$ cat src/rtl/pipe_ctrl_unit_pkg.sv
// Shared opcodes, ALUOp encodings and control-bundle types for the MIPS
// pipeline control unit.
package pipe_ctrl_pkg;
  localparam logic [5:0] OP_RTYPE = 6'h00;
  localparam logic [5:0] OP_LW    = 6'h23;
  localparam logic [5:0] OP_SW    = 6'h2b;
  localparam logic [5:0] OP_BEQ   = 6'h04;
  localparam logic [5:0] OP_BNE   = 6'h05;
  localparam logic [5:0] OP_ADDI  = 6'h08;
  localparam logic [5:0] OP_J     = 6'h02;

  localparam logic [1:0] ALUOP_ADD   = 2'b00;
  localparam logic [1:0] ALUOP_SUB   = 2'b01;
  localparam logic [1:0] ALUOP_FUNCT = 2'b10;

  localparam int WB_W = 2;
  localparam int M_W  = 4;
  localparam int EX_W = 4;

  typedef struct packed {
    logic reg_write;
    logic mem_to_reg;
  } wb_t;

  typedef struct packed {
    logic branch_ne;
    logic branch;
    logic mem_read;
    logic mem_write;
  } m_t;

  typedef struct packed {
    logic       reg_dst;
    logic [1:0] alu_op;
    logic       alu_src;
  } ex_t;

  typedef struct packed {
    wb_t  wb;
    m_t   m;
    ex_t  ex;
    logic jump;
    logic illegal;
    logic uses_rt;
  } dec_t;
endpackage

$ cat src/rtl/pipe_ctrl_unit_if.sv
// ID-stage inputs and pipeline-control outputs of pipe_ctrl_unit.
interface pipe_ctrl_unit_if #(
  parameter int INSTR_W = 32,
  parameter int CNT_W   = 16
);
  logic [INSTR_W-1:0] id_instr;
  logic               mem_branch_taken;
  logic [1:0]         id_ex_wb;
  logic [3:0]         id_ex_m;
  logic [3:0]         id_ex_ex;
  logic [1:0]         ex_mem_wb;
  logic [3:0]         ex_mem_m;
  logic [1:0]         mem_wb_wb;
  logic               stall;
  logic               if_flush;
  logic               illegal_op;
  logic [CNT_W-1:0]   stall_cnt;
  logic [CNT_W-1:0]   flush_cnt;

  modport master (
    output id_instr, mem_branch_taken,
    input  id_ex_wb, id_ex_m, id_ex_ex, ex_mem_wb, ex_mem_m, mem_wb_wb,
    input  stall, if_flush, illegal_op, stall_cnt, flush_cnt
  );

  modport slave (
    input  id_instr, mem_branch_taken,
    output id_ex_wb, id_ex_m, id_ex_ex, ex_mem_wb, ex_mem_m, mem_wb_wb,
    output stall, if_flush, illegal_op, stall_cnt, flush_cnt
  );
endinterface

$ cat src/rtl/pipe_ctrl_unit_ctrl_decode.sv
// Opcode decoder: control bundles plus jump/illegal flags and whether the
// instruction reads rt as a source (needed by the load-use check).
module ctrl_decode
  import pipe_ctrl_pkg::*;
#(
  parameter bit EN_BNE  = 1'b1,
  parameter bit EN_ADDI = 1'b1
) (
  input  logic [5:0] op,
  output dec_t       dec
);
  always_comb begin
    dec = '0;
    unique case (op)
      OP_RTYPE: begin
        dec.wb      = '{reg_write: 1'b1, mem_to_reg: 1'b0};
        dec.ex      = '{reg_dst: 1'b1, alu_op: ALUOP_FUNCT, alu_src: 1'b0};
        dec.uses_rt = 1'b1;
      end
      OP_LW: begin
        dec.wb = '{reg_write: 1'b1, mem_to_reg: 1'b1};
        dec.m.mem_read = 1'b1;
        dec.ex = '{reg_dst: 1'b0, alu_op: ALUOP_ADD, alu_src: 1'b1};
      end
      OP_SW: begin
        dec.m.mem_write = 1'b1;
        dec.ex      = '{reg_dst: 1'b0, alu_op: ALUOP_ADD, alu_src: 1'b1};
        dec.uses_rt = 1'b1;
      end
      OP_BEQ: begin
        dec.m.branch = 1'b1;
        dec.ex       = '{reg_dst: 1'b0, alu_op: ALUOP_SUB, alu_src: 1'b0};
        dec.uses_rt  = 1'b1;
      end
      OP_BNE: begin
        // Disabled bne falls back to the illegal path with all bundles zero.
        if (EN_BNE) begin
          dec.m.branch_ne = 1'b1;
          dec.m.branch    = 1'b1;
          dec.ex          = '{reg_dst: 1'b0, alu_op: ALUOP_SUB, alu_src: 1'b0};
          dec.uses_rt     = 1'b1;
        end else begin
          dec.illegal = 1'b1;
        end
      end
      OP_ADDI: begin
        if (EN_ADDI) begin
          dec.wb.reg_write = 1'b1;
          dec.ex = '{reg_dst: 1'b0, alu_op: ALUOP_ADD, alu_src: 1'b1};
        end else begin
          dec.illegal = 1'b1;
        end
      end
      OP_J:    dec.jump    = 1'b1;
      default: dec.illegal = 1'b1;
    endcase
  end
endmodule

$ cat src/rtl/pipe_ctrl_unit.sv
// MIPS pipeline control: ID decode, ID/EX..MEM/WB control registers,
// load-use stall, branch/jump squash and saturating stall/flush counters.
module pipe_ctrl_unit
  import pipe_ctrl_pkg::*;
#(
  parameter int INSTR_W = 32,
  parameter bit EN_BNE  = 1'b1,
  parameter bit EN_ADDI = 1'b1,
  parameter int CNT_W   = 16
) (
  input  logic               clk,
  input  logic               rst,
  pipe_ctrl_unit_if.slave    bus
);
  logic [5:0] id_op;
  logic [4:0] id_rs, id_rt;
  dec_t       dec;

  assign id_op = bus.id_instr[INSTR_W-1 -: 6];
  assign id_rs = bus.id_instr[25:21];
  assign id_rt = bus.id_instr[20:16];

  logic unused_imm;
  assign unused_imm = ^bus.id_instr[15:0];

  ctrl_decode #(.EN_BNE(EN_BNE), .EN_ADDI(EN_ADDI)) u_dec (
    .op  (id_op),
    .dec (dec)
  );

  wb_t              id_ex_wb_q, ex_mem_wb_q, mem_wb_wb_q;
  m_t               id_ex_m_q, ex_mem_m_q;
  ex_t              id_ex_ex_q;
  logic [4:0]       id_ex_rt_q;
  logic             illegal_q;
  logic [CNT_W-1:0] stall_cnt_q, flush_cnt_q;
  logic             hz, taken, stall_c, flush_c;

  // Load-use: the load in ID/EX writes a register the ID instruction reads.
  assign hz = id_ex_m_q.mem_read && (id_ex_rt_q != 5'd0) &&
              ((id_ex_rt_q == id_rs) || ((id_ex_rt_q == id_rt) && dec.uses_rt));
  assign taken   = bus.mem_branch_taken;
  assign stall_c = !rst && !taken && hz;
  assign flush_c = !rst && (taken || (!hz && dec.jump));

  always_ff @(posedge clk) begin
    if (rst) begin
      id_ex_wb_q  <= '0;
      id_ex_m_q   <= '0;
      id_ex_ex_q  <= '0;
      id_ex_rt_q  <= '0;
      ex_mem_wb_q <= '0;
      ex_mem_m_q  <= '0;
      mem_wb_wb_q <= '0;
      illegal_q   <= 1'b0;
      stall_cnt_q <= '0;
      flush_cnt_q <= '0;
    end else begin
      mem_wb_wb_q <= ex_mem_wb_q;
      if (taken || hz) begin
        id_ex_wb_q <= '0;
        id_ex_m_q  <= '0;
        id_ex_ex_q <= '0;
        id_ex_rt_q <= '0;
        illegal_q  <= 1'b0;
      end else begin
        id_ex_wb_q <= dec.wb;
        id_ex_m_q  <= dec.m;
        id_ex_ex_q <= dec.ex;
        id_ex_rt_q <= id_rt;
        illegal_q  <= dec.illegal;
      end
      // A taken branch squashes everything younger than itself, including EX.
      if (taken) begin
        ex_mem_wb_q <= '0;
        ex_mem_m_q  <= '0;
      end else begin
        ex_mem_wb_q <= id_ex_wb_q;
        ex_mem_m_q  <= id_ex_m_q;
      end
      if (stall_c && (stall_cnt_q != '1)) stall_cnt_q <= stall_cnt_q + CNT_W'(1);
      if (flush_c && (flush_cnt_q != '1)) flush_cnt_q <= flush_cnt_q + CNT_W'(1);
    end
  end

  assign bus.id_ex_wb   = id_ex_wb_q;
  assign bus.id_ex_m    = id_ex_m_q;
  assign bus.id_ex_ex   = id_ex_ex_q;
  assign bus.ex_mem_wb  = ex_mem_wb_q;
  assign bus.ex_mem_m   = ex_mem_m_q;
  assign bus.mem_wb_wb  = mem_wb_wb_q;
  assign bus.stall      = stall_c;
  assign bus.if_flush   = flush_c;
  assign bus.illegal_op = illegal_q;
  assign bus.stall_cnt  = stall_cnt_q;
  assign bus.flush_cnt  = flush_cnt_q;
endmodule
$ cat src/flat_wrapper.sv
// flat-port wrapper written by rule: the top's interface ports become plain ports
module pipe_ctrl_unit_flat import pipe_ctrl_pkg::*;
#(
  parameter int INSTR_W = 32,
  parameter bit EN_BNE  = 1'b1,
  parameter bit EN_ADDI = 1'b1,
  parameter int CNT_W   = 16
)
  (clk, rst, bus_id_instr, bus_mem_branch_taken, bus_id_ex_wb, bus_id_ex_m, bus_id_ex_ex, bus_ex_mem_wb, bus_ex_mem_m, bus_mem_wb_wb, bus_stall, bus_if_flush, bus_illegal_op, bus_stall_cnt, bus_flush_cnt);
  pipe_ctrl_unit_if #(.INSTR_W(INSTR_W), .CNT_W(CNT_W)) bus_i ();
  input  logic clk;
  input  logic rst;
  input wire logic [$bits(bus_i.id_instr)-1:0] bus_id_instr;
  input wire logic [$bits(bus_i.mem_branch_taken)-1:0] bus_mem_branch_taken;
  output wire logic [$bits(bus_i.id_ex_wb)-1:0] bus_id_ex_wb;
  output wire logic [$bits(bus_i.id_ex_m)-1:0] bus_id_ex_m;
  output wire logic [$bits(bus_i.id_ex_ex)-1:0] bus_id_ex_ex;
  output wire logic [$bits(bus_i.ex_mem_wb)-1:0] bus_ex_mem_wb;
  output wire logic [$bits(bus_i.ex_mem_m)-1:0] bus_ex_mem_m;
  output wire logic [$bits(bus_i.mem_wb_wb)-1:0] bus_mem_wb_wb;
  output wire logic [$bits(bus_i.stall)-1:0] bus_stall;
  output wire logic [$bits(bus_i.if_flush)-1:0] bus_if_flush;
  output wire logic [$bits(bus_i.illegal_op)-1:0] bus_illegal_op;
  output wire logic [$bits(bus_i.stall_cnt)-1:0] bus_stall_cnt;
  output wire logic [$bits(bus_i.flush_cnt)-1:0] bus_flush_cnt;
  assign bus_i.id_instr = bus_id_instr;
  assign bus_i.mem_branch_taken = bus_mem_branch_taken;
  assign bus_id_ex_wb = bus_i.id_ex_wb;
  assign bus_id_ex_m = bus_i.id_ex_m;
  assign bus_id_ex_ex = bus_i.id_ex_ex;
  assign bus_ex_mem_wb = bus_i.ex_mem_wb;
  assign bus_ex_mem_m = bus_i.ex_mem_m;
  assign bus_mem_wb_wb = bus_i.mem_wb_wb;
  assign bus_stall = bus_i.stall;
  assign bus_if_flush = bus_i.if_flush;
  assign bus_illegal_op = bus_i.illegal_op;
  assign bus_stall_cnt = bus_i.stall_cnt;
  assign bus_flush_cnt = bus_i.flush_cnt;
  pipe_ctrl_unit #(.INSTR_W(INSTR_W), .EN_BNE(EN_BNE), .EN_ADDI(EN_ADDI), .CNT_W(CNT_W)) u_core (.clk(clk), .rst(rst), .bus(bus_i));
endmodule
$ cat config.mk
export PLATFORM = asap7
export DESIGN_NAME = pipe_ctrl_unit_flat
export DESIGN_NICKNAME = d
export VERILOG_FILES = /design/src/rtl/pipe_ctrl_unit_pkg.sv /design/src/rtl/pipe_ctrl_unit_if.sv /design/src/rtl/pipe_ctrl_unit_ctrl_decode.sv /design/src/rtl/pipe_ctrl_unit.sv /design/src/flat_wrapper.sv
export SDC_FILE = /design/constraint.sdc
export NUM_CORES = 1
export LEC_CHECK = 0
export ABC_AREA = 0
export BUFFER_PORTS_ARGS = -buffer_cell BUFx4_ASAP7_75t_R
export CAP_MARGIN = 20
export CORE_ASPECT_RATIO = 0.8
export CORE_MARGIN = 0.5
export CORE_UTILIZATION = 57
export CORNER = BC
export DETAILED_ROUTE_END_ITERATION = 6
export GPL_ROUTABILITY_DRIVEN = 0
export PLACE_DENSITY = 0.86
export REMOVE_ABC_BUFFERS = 1
export SYNTH_ARGS = -nofsm -noshare
export SYNTH_HDL_FRONTEND = slang
export SYNTH_SLANG_ARGS = --single-unit
$ cat constraint.sdc
# times in ps, capacitances in fF
create_clock -name clk -period 680 [get_ports clk]
set_input_delay 68 -clock clk [delete_from_list [all_inputs] [get_ports clk]]
set_output_delay 68 -clock clk [all_outputs]
set_load 2 [all_outputs]
# --- Word level (Yosys, flattened, before mapping) ---
# Index checks and enable logic that the tools add are counted.
op_classes:
  add_sub_neg: 2
  n_eq_ne: 10
  muxes: 9
  n_reduce_logical: 24
ops:
  columns: ["operator", "count"]
  rows:
  - ["16-bit by 1-bit adder with 16-bit output (second input constant)", 2]
  - ["16-bit inequality test (second input constant)", 2]
  - ["6-bit by 3-bit == test with 1-bit output (second input constant)", 2]
  - ["6-bit == test (second input constant)", 2]
  - ["4-bit case mux with 3 select lines", 1]
  - ["5-bit == test", 2]
  - ["1-bit logical AND", 9]
  - ["1-bit two-way mux", 8]
  - ["7-bit OR reduction", 1]
  - ["6-bit by 2-bit == test with 1-bit output (second input constant)", 1]
  - ["6-bit by 4-bit == test with 1-bit output (second input constant)", 1]
  - ["6-bit logical NOT", 1]
  - ["2-bit OR reduction", 3]
  - ["3-bit OR reduction", 2]
  - ["5-bit nonzero test", 1]
  - ["4-bit OR reduction", 1]
  - ["1-bit logical NOT", 3]
  - ["1-bit logical OR", 3]
word_totals:
  register_bits: 54
  output_inout_bits: 53

# --- Logic depth before layout (Yosys ltp) ---
# Gate-level depths: netlist of the first run.
depth:
  depth_word: 11
  mapped_depth: 7
  depth_no_buf: 6

# --- By module ---
# Synthesis of the first run repeated with hierarchy kept, for this count alone.
unflattened:
  hier_cells: 317
  area_unflattened_um2: 40.401
modules_own_cells:
  columns: ["mod", "n_inst", "cells_per_inst", "area_per_inst_um2", "seq_area_each_um2"]
  rows:
  - ["pipe_ctrl_unit", 1, 276, 36.071, 16.330]
  - ["ctrl_decode", 1, 41, 4.330, 0.000]

# --- Worst setup path before layout of the first run ---
# OpenSTA, ideal clock, no wires.
synth_path:
  kind: "input to output"
  start: "in bus_id_instr[22]"
  end: "out bus_if_flush"
  arrival_time_ps: 199.7
  path_slack_ps: 412.3
  path_stages: 5
  cell_sequence: "XOR2x2 AND5x1 NOR2x1 NOR2x1 NOR2x1"
synth_between:
  elab_chain_cells: 7
synth_rtl:
  columns: ["element", "line_no", "source"]
  rows:
  - ["start: declaration", "flat_wrapper.sv:13", "input wire logic [$bits(bus_i.id_instr)-1:0] bus_id_instr;"]
  - ["5-bit == test", "pipe_ctrl_unit.sv:41", "((id_ex_rt_q == id_rs) || ((id_ex_rt_q == id_rt) && dec.uses_rt));"]
  - ["1-bit logical OR", "pipe_ctrl_unit.sv:41", null]
  - ["1-bit logical AND", "pipe_ctrl_unit.sv:40", "assign hz = id_ex_m_q.mem_read && (id_ex_rt_q != 5'd0) &&"]
  - ["1-bit logical NOT", "pipe_ctrl_unit.sv:44", "assign flush_c = !rst && (taken || (!hz && dec.jump));"]
  - ["1-bit logical AND", "pipe_ctrl_unit.sv:44", null]
  - ["1-bit logical OR", "pipe_ctrl_unit.sv:44", null]
  - ["1-bit logical AND", "pipe_ctrl_unit.sv:44", null]
  - ["end: declaration", "flat_wrapper.sv:22", "output wire logic [$bits(bus_i.if_flush)-1:0] bus_if_flush;"]
# Every way passes these cells.

# --- Worst setup path after layout of the first run ---
layout_path:
  start: "reg u_core.id_ex_rt_q[4]"
  end: "out bus_if_flush"
layout_between:
  elab_chain_cells: 8
  word_cells_on_any_way: 11
  classes_between: "eq/ne: 2; reduce/logical: 9"
layout_rtl:
  columns: ["element", "line_no", "source"]
  rows:
  - ["start: declaration", "pipe_ctrl_unit.sv:34", "logic [4:0] id_ex_rt_q;"]
  - ["start signal: assignment", "pipe_ctrl_unit.sv:70", "id_ex_rt_q <= id_rt;"]
  - ["5-bit == test", "pipe_ctrl_unit.sv:41", null]
  - ["1-bit logical AND", "pipe_ctrl_unit.sv:41", null]
  - ["1-bit logical OR", "pipe_ctrl_unit.sv:41", null]
  - ["1-bit logical AND (*)", "pipe_ctrl_unit.sv:40", null]
  - ["1-bit logical NOT (*)", "pipe_ctrl_unit.sv:44", null]
  - ["1-bit logical AND (*)", "pipe_ctrl_unit.sv:44", null]
  - ["1-bit logical OR (*)", "pipe_ctrl_unit.sv:44", null]
  - ["1-bit logical AND (*)", "pipe_ctrl_unit.sv:44", null]
# Every way passes the cells marked *; elsewhere a longest branch is shown, timed or not.

==> flow_summary.toml, run 1 <==
[sta]
maxClockFrequency_mhz = 3010
skew_ps = 4.59
setup_tns_ps = 0
slew_viol_final = 0
hold_viol_final = 0
final.period_utilization_pct = 48.9
tightest_slew_ps = 127
setup_viol = 0
maxSlewHeadroom_pct = 60.3
rsz0062_at_grt = "no"
final.min_clock_period_ps = 332
holdWs_ps = 34.2

[synth]
ys_seq_area_share_pct = 38.5
synth_seq_cells = 53
syn_area_sq_um = 40.2
syn_inst = 329
synthTopCellsByCount = "60 x INVx1, 53 x DFFHQNx1, 28 x NOR2x1, 21 x AND3x1, 17 x AO21x1"
synth.top_cell.area_share_pct = 38.5
synthTopCellsByArea = "DFFHQNx1 38%, INVx1 6.5%, NOR2x1 6.1%"
async_flop_share_pct = 0
synthFlopType = "DFFHQNx1"
synth_top_area_cell = "DFFHQNx1"
ys_warn_count = 1
avgSynthCellArea_sq_um = 0.122
synth_cell_types = 26
yosysMostFrequentCell = "INVx1"

[pwr]
p_total_w = 0.000215
ir_worst_vdd_v = 0.00159
power.density_nw_per_um2 = 4400
leakagePower_nw = 32.1

[die]
core_sq_um = 68.1
die_y_microns = 8.51
placementRows = 27
ios = 88
dieWidth_microns = 10.4
start_util_pct = 59.0
dieArea_sq_um = 88.3

[drt]
wirelength_microns = 725
drt-initial-drc-count = 85
top_layer = "M5"
m2_length_microns = 278
wl_m3_microns = 349
wl_m4_microns = 71
num_vias = 3094
routed_wire_length_per_instance_microns = 1.62
antenna_left = 0
drtPass1Iterations = 2
viasPerCell = 6.92
drc = 0

[placement]
port_buffers = 71
detailed_place_hpwl_microns = 533

[critical_path]
cp-start-kind = "register"
crit_buf_inv = 1
crit_path_frequent_cell = "NOR2x1"
crit_family = "simple AND/OR/NAND/NOR gates"
crit_type = "register to output port"
cp_slowest_stage_delay_ps = 52
crit_required_ps = 612
crit_fanout = 9
critical_path.cell_chain = "XOR2x2 -> AND5x1 -> NOR2x1 -> NOR2x1 -> NOR2x1 -> BUFx4"
cp-end-kind = "output port"
crit_path_top_delay_cell = "DFFHQNx1"
crit_arrival_ps = 264
r2r_setup_slack_ps = 421

[clock_network]
clock_latency_ps = 46
htreeDepth = 2
cts_made_buffers = 5
cts_setup_buffers = 0
path_clk_slew_ps = 39
clock_path_buffers = 2
cts_resized = 0
numClockSinks = 53
clockRootBuffer = "BUFx2"
cts.hold.buffers_added = 0
cts_tree = "done"

[cells_and_area]
fillerInstances = 371
drive_gt1_share_pct = 35.6
fin_nets = 427
n_antenna_cell = 0
utilization_pct = 71.7
area_delta_synth_final_pct = 21.6

[hold_path]
min_path_type = "input pin to register"

[global_routing]
overflow = 0
grt_pass1_vias = 2794
grt_usage_pct = 10.4
grt_max_degree = 26
grt_pass1_wl_mm = 1.18

[status]
status = "finished clean"

[flow_run]
max_cap_violations = 0
-- flip-flops by register name, indices dropped and copies added (netlist names) --
name	flops
u_core.bus.mem_wb_wb	2
u_core.bus.id_ex_ex	3
u_core.bus.id_ex_m	3
u_core.bus.ex_mem_m	4
u_core.bus.stall_cnt	16
u_core.bus.id_ex_wb	2
u_core.bus.illegal_op	1
u_core.bus.flush_cnt	16
u_core.bus.ex_mem_wb	1
u_core.id_ex_rt_q	5
-- path summary, 6_finish.rpt --
| kind | endpoint | from | depth (start not counted) |
|---|---|---|---|
| min | u_core.id_ex_rt_q[1] | bus_id_instr[17] | 2 |
| max | bus_if_flush | u_core.id_ex_rt_q[4] | 6 |
| max reg2reg | u_core.bus.flush_cnt[6] | u_core.bus.flush_cnt[1] | 6 |
| min reg2reg | u_core.bus.mem_wb_wb[1] | u_core.bus.ex_mem_wb[1] | 1 |
-- worst register-to-register path: stages, from the launching register on --
cell	delay, ps
DFFHQNx1	51
OR5x1	49
OR4x1	41
OR2x2	22
OA211x2	44
NAND3x2	24
AND3x2	22
-- metal layers --
layer	up-vias	GRT usage, %
M7	-	0
M6	0	0
M5	0	3.79
M4	38	3.27
M3	207	20.9
M2	1615	22.6
M1	1234	-
-- cell usage in the layout, fill, tap and decap left out, types with 5 or more instances in the layout --
master / n
OA21x2: 9
OR5x1: 5
XOR2x2: 8
AOI21x1: 6
OAI21x1: 5
AO21x1: 17
OR4x1: 12
DFFHQNx1: 53
AND2x2: 16
BUFx4: 71
AND4x1: 5
INVx1: 60
OA211x2: 11
NAND2x1: 10
AND5x1: 13
AND3x1: 21
BUFx2: 5
OR2x2: 10
NOR2x1: 28
OR3x1: 11
AOI211x1: 6
-- layout make-up --
class | count | area, sq um | area share (%)
inverter | 60 | 2.62 | 5.37
tap | 54 | 1.57 | 3.22
clock buffer | 6 | 0.802 | 1.64
clock inverter | 2 | 0.233 | 0.478
timing repair buffer | 71 | 7.25 | 14.8
multi-input combinational | 201 | 20.9 | 42.8
sequential | 53 | 15.5 | 31.6
-- report_power, final --
| part | leakage [nW] | total (W) | internal, W | switching [W] |
|---|---|---|---|---|
| combinational | 22.5 | 0.0000189 | 0.00000925 | 0.00000959 |
| clock | 0.870 | 0.0000773 | 0.0000331 | 0.0000442 |
| sequential | 8.73 | 0.000119 | 0.000118 | 0.000000917 |
-- per-stage QoR --
stage	instances	cell area (sq um)	worst slack [ps]
2_1_floorplan	314	39.0	412
3_3_place_gp	439	47.8	368
3_5_place_dp	439	47.8	366
4_1_cts	447	48.8	348
5_1_grt	447	48.8	338
6_report	447	48.8	348
-- logic make-up after synthesis --
| group | synth area share [%] |
|---|---|
| AND/OR/NAND/NOR | 31.4 |
| buffers and inverters | 9.44 |
| AO/OA/AOI/OAI | 15.8 |
| flip-flops | 38.5 |
| XOR/XNOR | 4.79 |
No activity file was read; power rests on OpenSTA's default activity.
==> run 2, diff against run 1 <==
--- a/config.mk
+++ b/config.mk
@@ -10,11 +10,11 @@
 export CAP_MARGIN = 20
 export CORE_ASPECT_RATIO = 0.8
 export CORE_MARGIN = 0.5
-export CORE_UTILIZATION = 57
+export CORE_UTILIZATION = 53
 export CORNER = BC
 export DETAILED_ROUTE_END_ITERATION = 6
 export GPL_ROUTABILITY_DRIVEN = 0
-export PLACE_DENSITY = 0.86
+export PLACE_DENSITY = 0.81
 export REMOVE_ABC_BUFFERS = 1
 export SYNTH_ARGS = -nofsm -noshare
 export SYNTH_HDL_FRONTEND = slang
==> constraint.sdc (replaced) <==
# times in ps, capacitances in fF
create_clock -name clk -period 316 [get_ports clk]
set_input_delay 31.6 -clock clk [delete_from_list [all_inputs] [get_ports clk]]
set_output_delay 31.6 -clock clk [all_outputs]
set_load 2 [all_outputs]
==> run 2 against run 1 <==
Compared with the run above:
- hold slack worse by 29 ps
- sequential cell count stayed put
- clock skew is 0.80 ps higher
- setup slack worse by 330 ps
- critical endpoint unchanged
- largest power group unchanged
- highest routed layer unchanged
==> flow_summary.toml, run 2 (synthesis results as in run 1) <==
[sta]
final.min_clock_period_ps = 295
setup_tns_ps = 0
tightest_slew_ps = 68.5
setup_viol = 0
maxClockFrequency_mhz = 3390
postLayoutSetupSlackWorst_ps = 20.8
maxSlewHeadroom_pct = 78.6
rsz0062_at_grt = "no"
final.period_utilization_pct = 93.4
hold_viol_final = 0
skew_ps = 5.39
slew_viol_final = 0

[placement]
port_buffers = 71
detailed_place_hpwl_microns = 562
pre_cts_ws_ps = 59.9

[drt]
m2_length_microns = 291
wl_m4_microns = 78
drtPass1Iterations = 3
routed_wire_length_per_instance_microns = 1.64
drc = 0
num_vias = 3101
viasPerCell = 6.80
wl_m3_microns = 353
antenna_left = 0
drt-initial-drc-count = 64
wirelength_microns = 749
top_layer = "M5"

[critical_path]
crit_required_ps = 284
reg2regPathDepth = 6
critical_path.cell_chain = "XOR2x2 -> AND5x1 -> NOR2x1 -> NOR2x1 -> NOR2x1 -> BUFx4"
worstReg2RegEnd = "u_core.bus.flush_cnt[6]"
r2r_setup_slack_ps = 54
cp-start-kind = "register"
cp_slowest_stage_delay_ps = 51
worstReg2RegStart = "u_core.bus.flush_cnt[1]"
crit_arrival_ps = 264
crit_family = "simple AND/OR/NAND/NOR gates"
crit_path_frequent_cell = "NOR2x1"
crit_fanout = 9
crit_path_top_delay_cell = "DFFHQNx1"
cp-end-kind = "output port"
crit_type = "register to output port"
crit_buf_inv = 1

[global_routing]
overflow = 0
grt_usage_pct = 9.93
grt_pass1_vias = 2884
grt_pass1_wl_mm = 1.23
grt_max_degree = 25

[clock_network]
htreeDepth = 2
cts_made_buffers = 5
clock_path_buffers = 2
path_clk_slew_ps = 39
clockRootBuffer = "BUFx2"
cts_setup_buffers = 0
numClockSinks = 53
cts_tree = "done"
clock_latency_ps = 45

[flow_run]
max_cap_violations = 0

[cells_and_area]
utilization_pct = 67.9
drive_gt1_share_pct = 36.8
final_common_cell = "BUFx4"
n_antenna_cell = 0
layout_common_cells = "71 x BUFx4, 60 x INVx1, 53 x DFFHQNx1, 28 x NOR2x1, 21 x AND3x1"
area_delta_synth_final_pct = 23.6
fin_nets = 434

[pwr]
clock_power_share_pct = 35.4
ir_worst_vdd_v = 0.00525
leakagePower_nw = 32.4
p_seq_share_pct = 55.4
power.density_nw_per_um2 = 9310
p_sw_share_pct = 25.0
p_int_w = 0.000346
p_sw_w = 0.000115
combPwrFrac_pct = 9.2

[hold_path]
min_delay_path_depth = 2
hold_end = "u_core.bus.id_ex_ex[1]"
min_path_type = "input pin to register"
min-delay-start = "bus_id_instr[28]"

[die]
die_y_microns = 8.79
dieWidth_microns = 10.7
core_sq_um = 73.1
start_util_pct = 54.9
placementRows = 28
ios = 88
dieArea_sq_um = 94.3

[status]
status = "finished clean"
[run 2: changes by cell type in the layout (fill, tap and decap cells not counted), sizes merged]
cell,change
INV,-1
CKINVDC,+1
BUF,+7
[run 2: cell type report]
class	instances	area, sq um
Clock buffer	6	0.802
Clock inverter	2	0.423
Fill cell	411	23.4
Inverter	60	2.62
Multi-Input combinational cell	201	20.9
Sequential cell	53	15.5
Tap cell	56	1.63
Timing Repair Buffer	78	7.79
[run 2: power by group through the flow]
stage	clock [W]	sequential, W	combinational, W
floorplan	0	0.000265	0.0000225
global placement	0	0.000265	0.0000408
detailed placement	0	0.000265	0.0000412
CTS	0.000165	0.000256	0.0000423
global route	0.000171	0.000256	0.0000442
finish	0.000164	0.000256	0.0000425
[run 2: timing repair]
action	in CTS	in global routing
endpoints found under the hold margin	4	1
hold buffers	4	1
endpoints found under the setup margin	0	0
resized for setup	0	0
[run 2: worst reg2reg max path: cells and delay by family (launching register included)]
family             cells  stage delay (ps)
DFF                    1               51
and+or+nand+nor        5              158
AOI/OAI and AO/OA      1               44
[run 2: worst max-delay path by stage]
stage / slack, ps / endpoint / cells after the start / from
floorplan: 73 / u_core.bus.flush_cnt[6] / 6 / u_core.bus.flush_cnt[1]
global placement: 62 / u_core.bus.flush_cnt[6] / 6 / u_core.bus.flush_cnt[1]
detailed placement: 60 / u_core.bus.flush_cnt[6] / 6 / u_core.bus.flush_cnt[1]
CTS: 23 / bus_if_flush / 6 / u_core.id_ex_rt_q[1]
global route: 12 / bus_if_flush / 6 / u_core.id_ex_rt_q[2]
finish: 21 / bus_if_flush / 6 / u_core.id_ex_rt_q[2]
[run 2: per-stage QoR]
step           area (sq um)  hold WS, ps  power [W]  instances
3_3_place_gp           48.0         36.7   0.000306        443
6_report               49.6         4.88   0.000462        456
2_1_floorplan          39.0         26.3   0.000288        314
5_1_grt                49.6        0.970   0.000472        456
3_5_place_dp           48.0         37.0   0.000307        443
4_1_cts                49.6        0.326   0.000464        455
[run 2: metal layers]
layer | vias to the layer above | global-route usage (%)
M7 | - | 0
M6 | 0 | 0
M5 | 0 | 2.66
M4 | 47 | 3.00
M3 | 204 | 19.1
M2 | 1602 | 23.6
M1 | 1248 | -
==> run 3, diff against run 2 <==
--- a/config.mk
+++ b/config.mk
@@ -6,7 +6,7 @@
 export NUM_CORES = 1
 export LEC_CHECK = 0
 export ABC_AREA = 0
-export BUFFER_PORTS_ARGS = -buffer_cell BUFx4_ASAP7_75t_R
+export BUFFER_PORTS_ARGS = -buffer_cell BUFx2_ASAP7_75t_R
 export CAP_MARGIN = 20
 export CORE_ASPECT_RATIO = 0.8
 export CORE_MARGIN = 0.5
==> run 3 against run 2 <==
Compared with the run above:
- final cell count increased by 0.44%
- sequential power barely moved
- largest power group unchanged
- clock skew decreased by 0.067 ps
- largest cell class unchanged
- fmax is 1.8% higher
- power decreased by 0.72%
- clock power about the same
- combinational power shrank 8.0%
==> flow_summary.toml, run 3 (synthesis results as in run 1) <==
[sta]
slew_viol_final = 0
skew_ps = 5.32
setup_tns_ps = 0
final.period_utilization_pct = 91.8
setup_viol = 0
rsz0062_at_grt = "no"
final.min_clock_period_ps = 290
tightest_slew_ps = 67.1
maxSlewHeadroom_pct = 79.0
maxClockFrequency_mhz = 3450
hold_viol_final = 0

[clock_network]
cts_made_buffers = 5
cts.hold.buffers_added = 6
htreeDepth = 2
numClockSinks = 53
clockRootBuffer = "BUFx2"
path_clk_slew_ps = 39
clock_latency_ps = 45
cts_tree = "done"
cts_resized = 0
clock_path_buffers = 2
cts_setup_buffers = 0

[critical_path]
cp-start-kind = "register"
crit_buf_inv = 1
crit_type = "register to output port"
reg2regPathDepth = 6
crit_family = "simple AND/OR/NAND/NOR gates"
cp-end-kind = "output port"
crit_path_frequent_cell = "NOR2x1"
cp.depth = 6
critical_path.cell_chain = "XOR2x2 -> AND5x1 -> NOR2x1 -> NOR2x1 -> NOR2x1 -> BUFx2"
crit_arrival_ps = 258
crit_required_ps = 284
crit_path_top_delay_cell = "DFFHQNx1"
crit_fanout = 9
worstSetupStartpoint = "u_core.id_ex_rt_q[1]"
worstReg2RegStart = "u_core.bus.flush_cnt[1]"
cp_slowest_stage_delay_ps = 50

[die]
dieArea_sq_um = 94.3
ios = 88
start_util_pct = 54.9
dieWidth_microns = 10.7
die_y_microns = 8.79
core_sq_um = 73.1
placementRows = 28

[pwr]
power.density_nw_per_um2 = 9650
leakagePower_nw = 29.9
ir_worst_vdd_v = 0.00479

[placement]
port_buffers = 71
place_inst = 444
detailed_place_hpwl_microns = 556
placed_area_sq_um = 46.1

[drt]
antenna_left = 0
wl_m3_microns = 335
drc = 0
viasPerCell = 6.73
m2_length_microns = 284
num_vias = 3083
wirelength_microns = 718
routed_wire_length_per_instance_microns = 1.57
wl_m4_microns = 72
drtPass1Iterations = 4
drt-initial-drc-count = 50

[cells_and_area]
n_antenna_cell = 0
fin_nets = 436
area_delta_synth_final_pct = 18.4
utilization_pct = 65.0
finish.instance_area_sq_um = 47.5
final_common_cell = "BUFx2"
instances_no_fill = 458
layout_common_cells = "82 x BUFx2, 60 x INVx1, 53 x DFFHQNx1, 28 x NOR2x1, 21 x AND3x1"
drive_gt1_share_pct = 37.1

[flow_run]
max_cap_violations = 0

[global_routing]
grt_pass1_vias = 2835
grt_pass1_wl_mm = 1.19
grt_usage_pct = 9.55
grt_max_degree = 25
overflow = 0

[hold_path]
min_path_type = "input pin to register"
min-delay-start = "bus_id_instr[29]"
min_delay_path_depth = 2

[status]
status = "finished clean"
run 3: cell types whose count changed in the layout (fill, tap and decap cells not counted), sizes merged:
cell	delta
BUF	+2
CKINVDC	-1
INV	+1
run 3: final timing paths:
kind | endpoint | slack [ps]
worst min-delay path | u_core.bus.id_ex_m[0] | 3
worst max-delay path | bus_if_flush | 26
worst max register to register | u_core.bus.flush_cnt[6] | 57
worst min register to register | u_core.bus.mem_wb_wb[0] | 39
run 3: through the flow:
step | power [W] | worst slack (ps) | hold slack [ps]
6_report | 0.000459 | 26.0 | 3.29
3_3_place_gp | 0.000303 | 63.4 | 36.6
2_1_floorplan | 0.000288 | 72.6 | 26.3
3_5_place_dp | 0.000303 | 60.3 | 37.4
5_1_grt | 0.000467 | 16.0 | 0.420
4_1_cts | 0.000459 | 27.5 | 1.80
run 3: final cells by class:
cell class / count / area (sq um)
Clock buffer: 6 / 0.802
Clock inverter: 2 / 0.233
Fill cell: 421 / 25.5
Inverter: 60 / 2.62
Multi-Input combinational cell: 201 / 20.9
Sequential cell: 53 / 15.5
Tap cell: 56 / 1.63
Timing Repair Buffer: 80 / 5.88
run 3: metal layers:
layer | part of all wire [%] | track usage [%] | vias up
M7 | 0 | 0 | -
M1 | - | - | 1252
M6 | 0 | 0 | 0
M2 | 40 | 22.6 | 1603
M3 | 47 | 18.7 | 185
M4 | 10 | 2.34 | 43
M5 | 3.6 | 2.84 | 0
run 3: power breakdown:
part | total, W | switching, W | internal [W]
combinational | 0.0000391 | 0.0000210 | 0.0000181
clock | 0.000164 | 0.0000925 | 0.0000712
sequential | 0.000256 | 0.00000202 | 0.000254
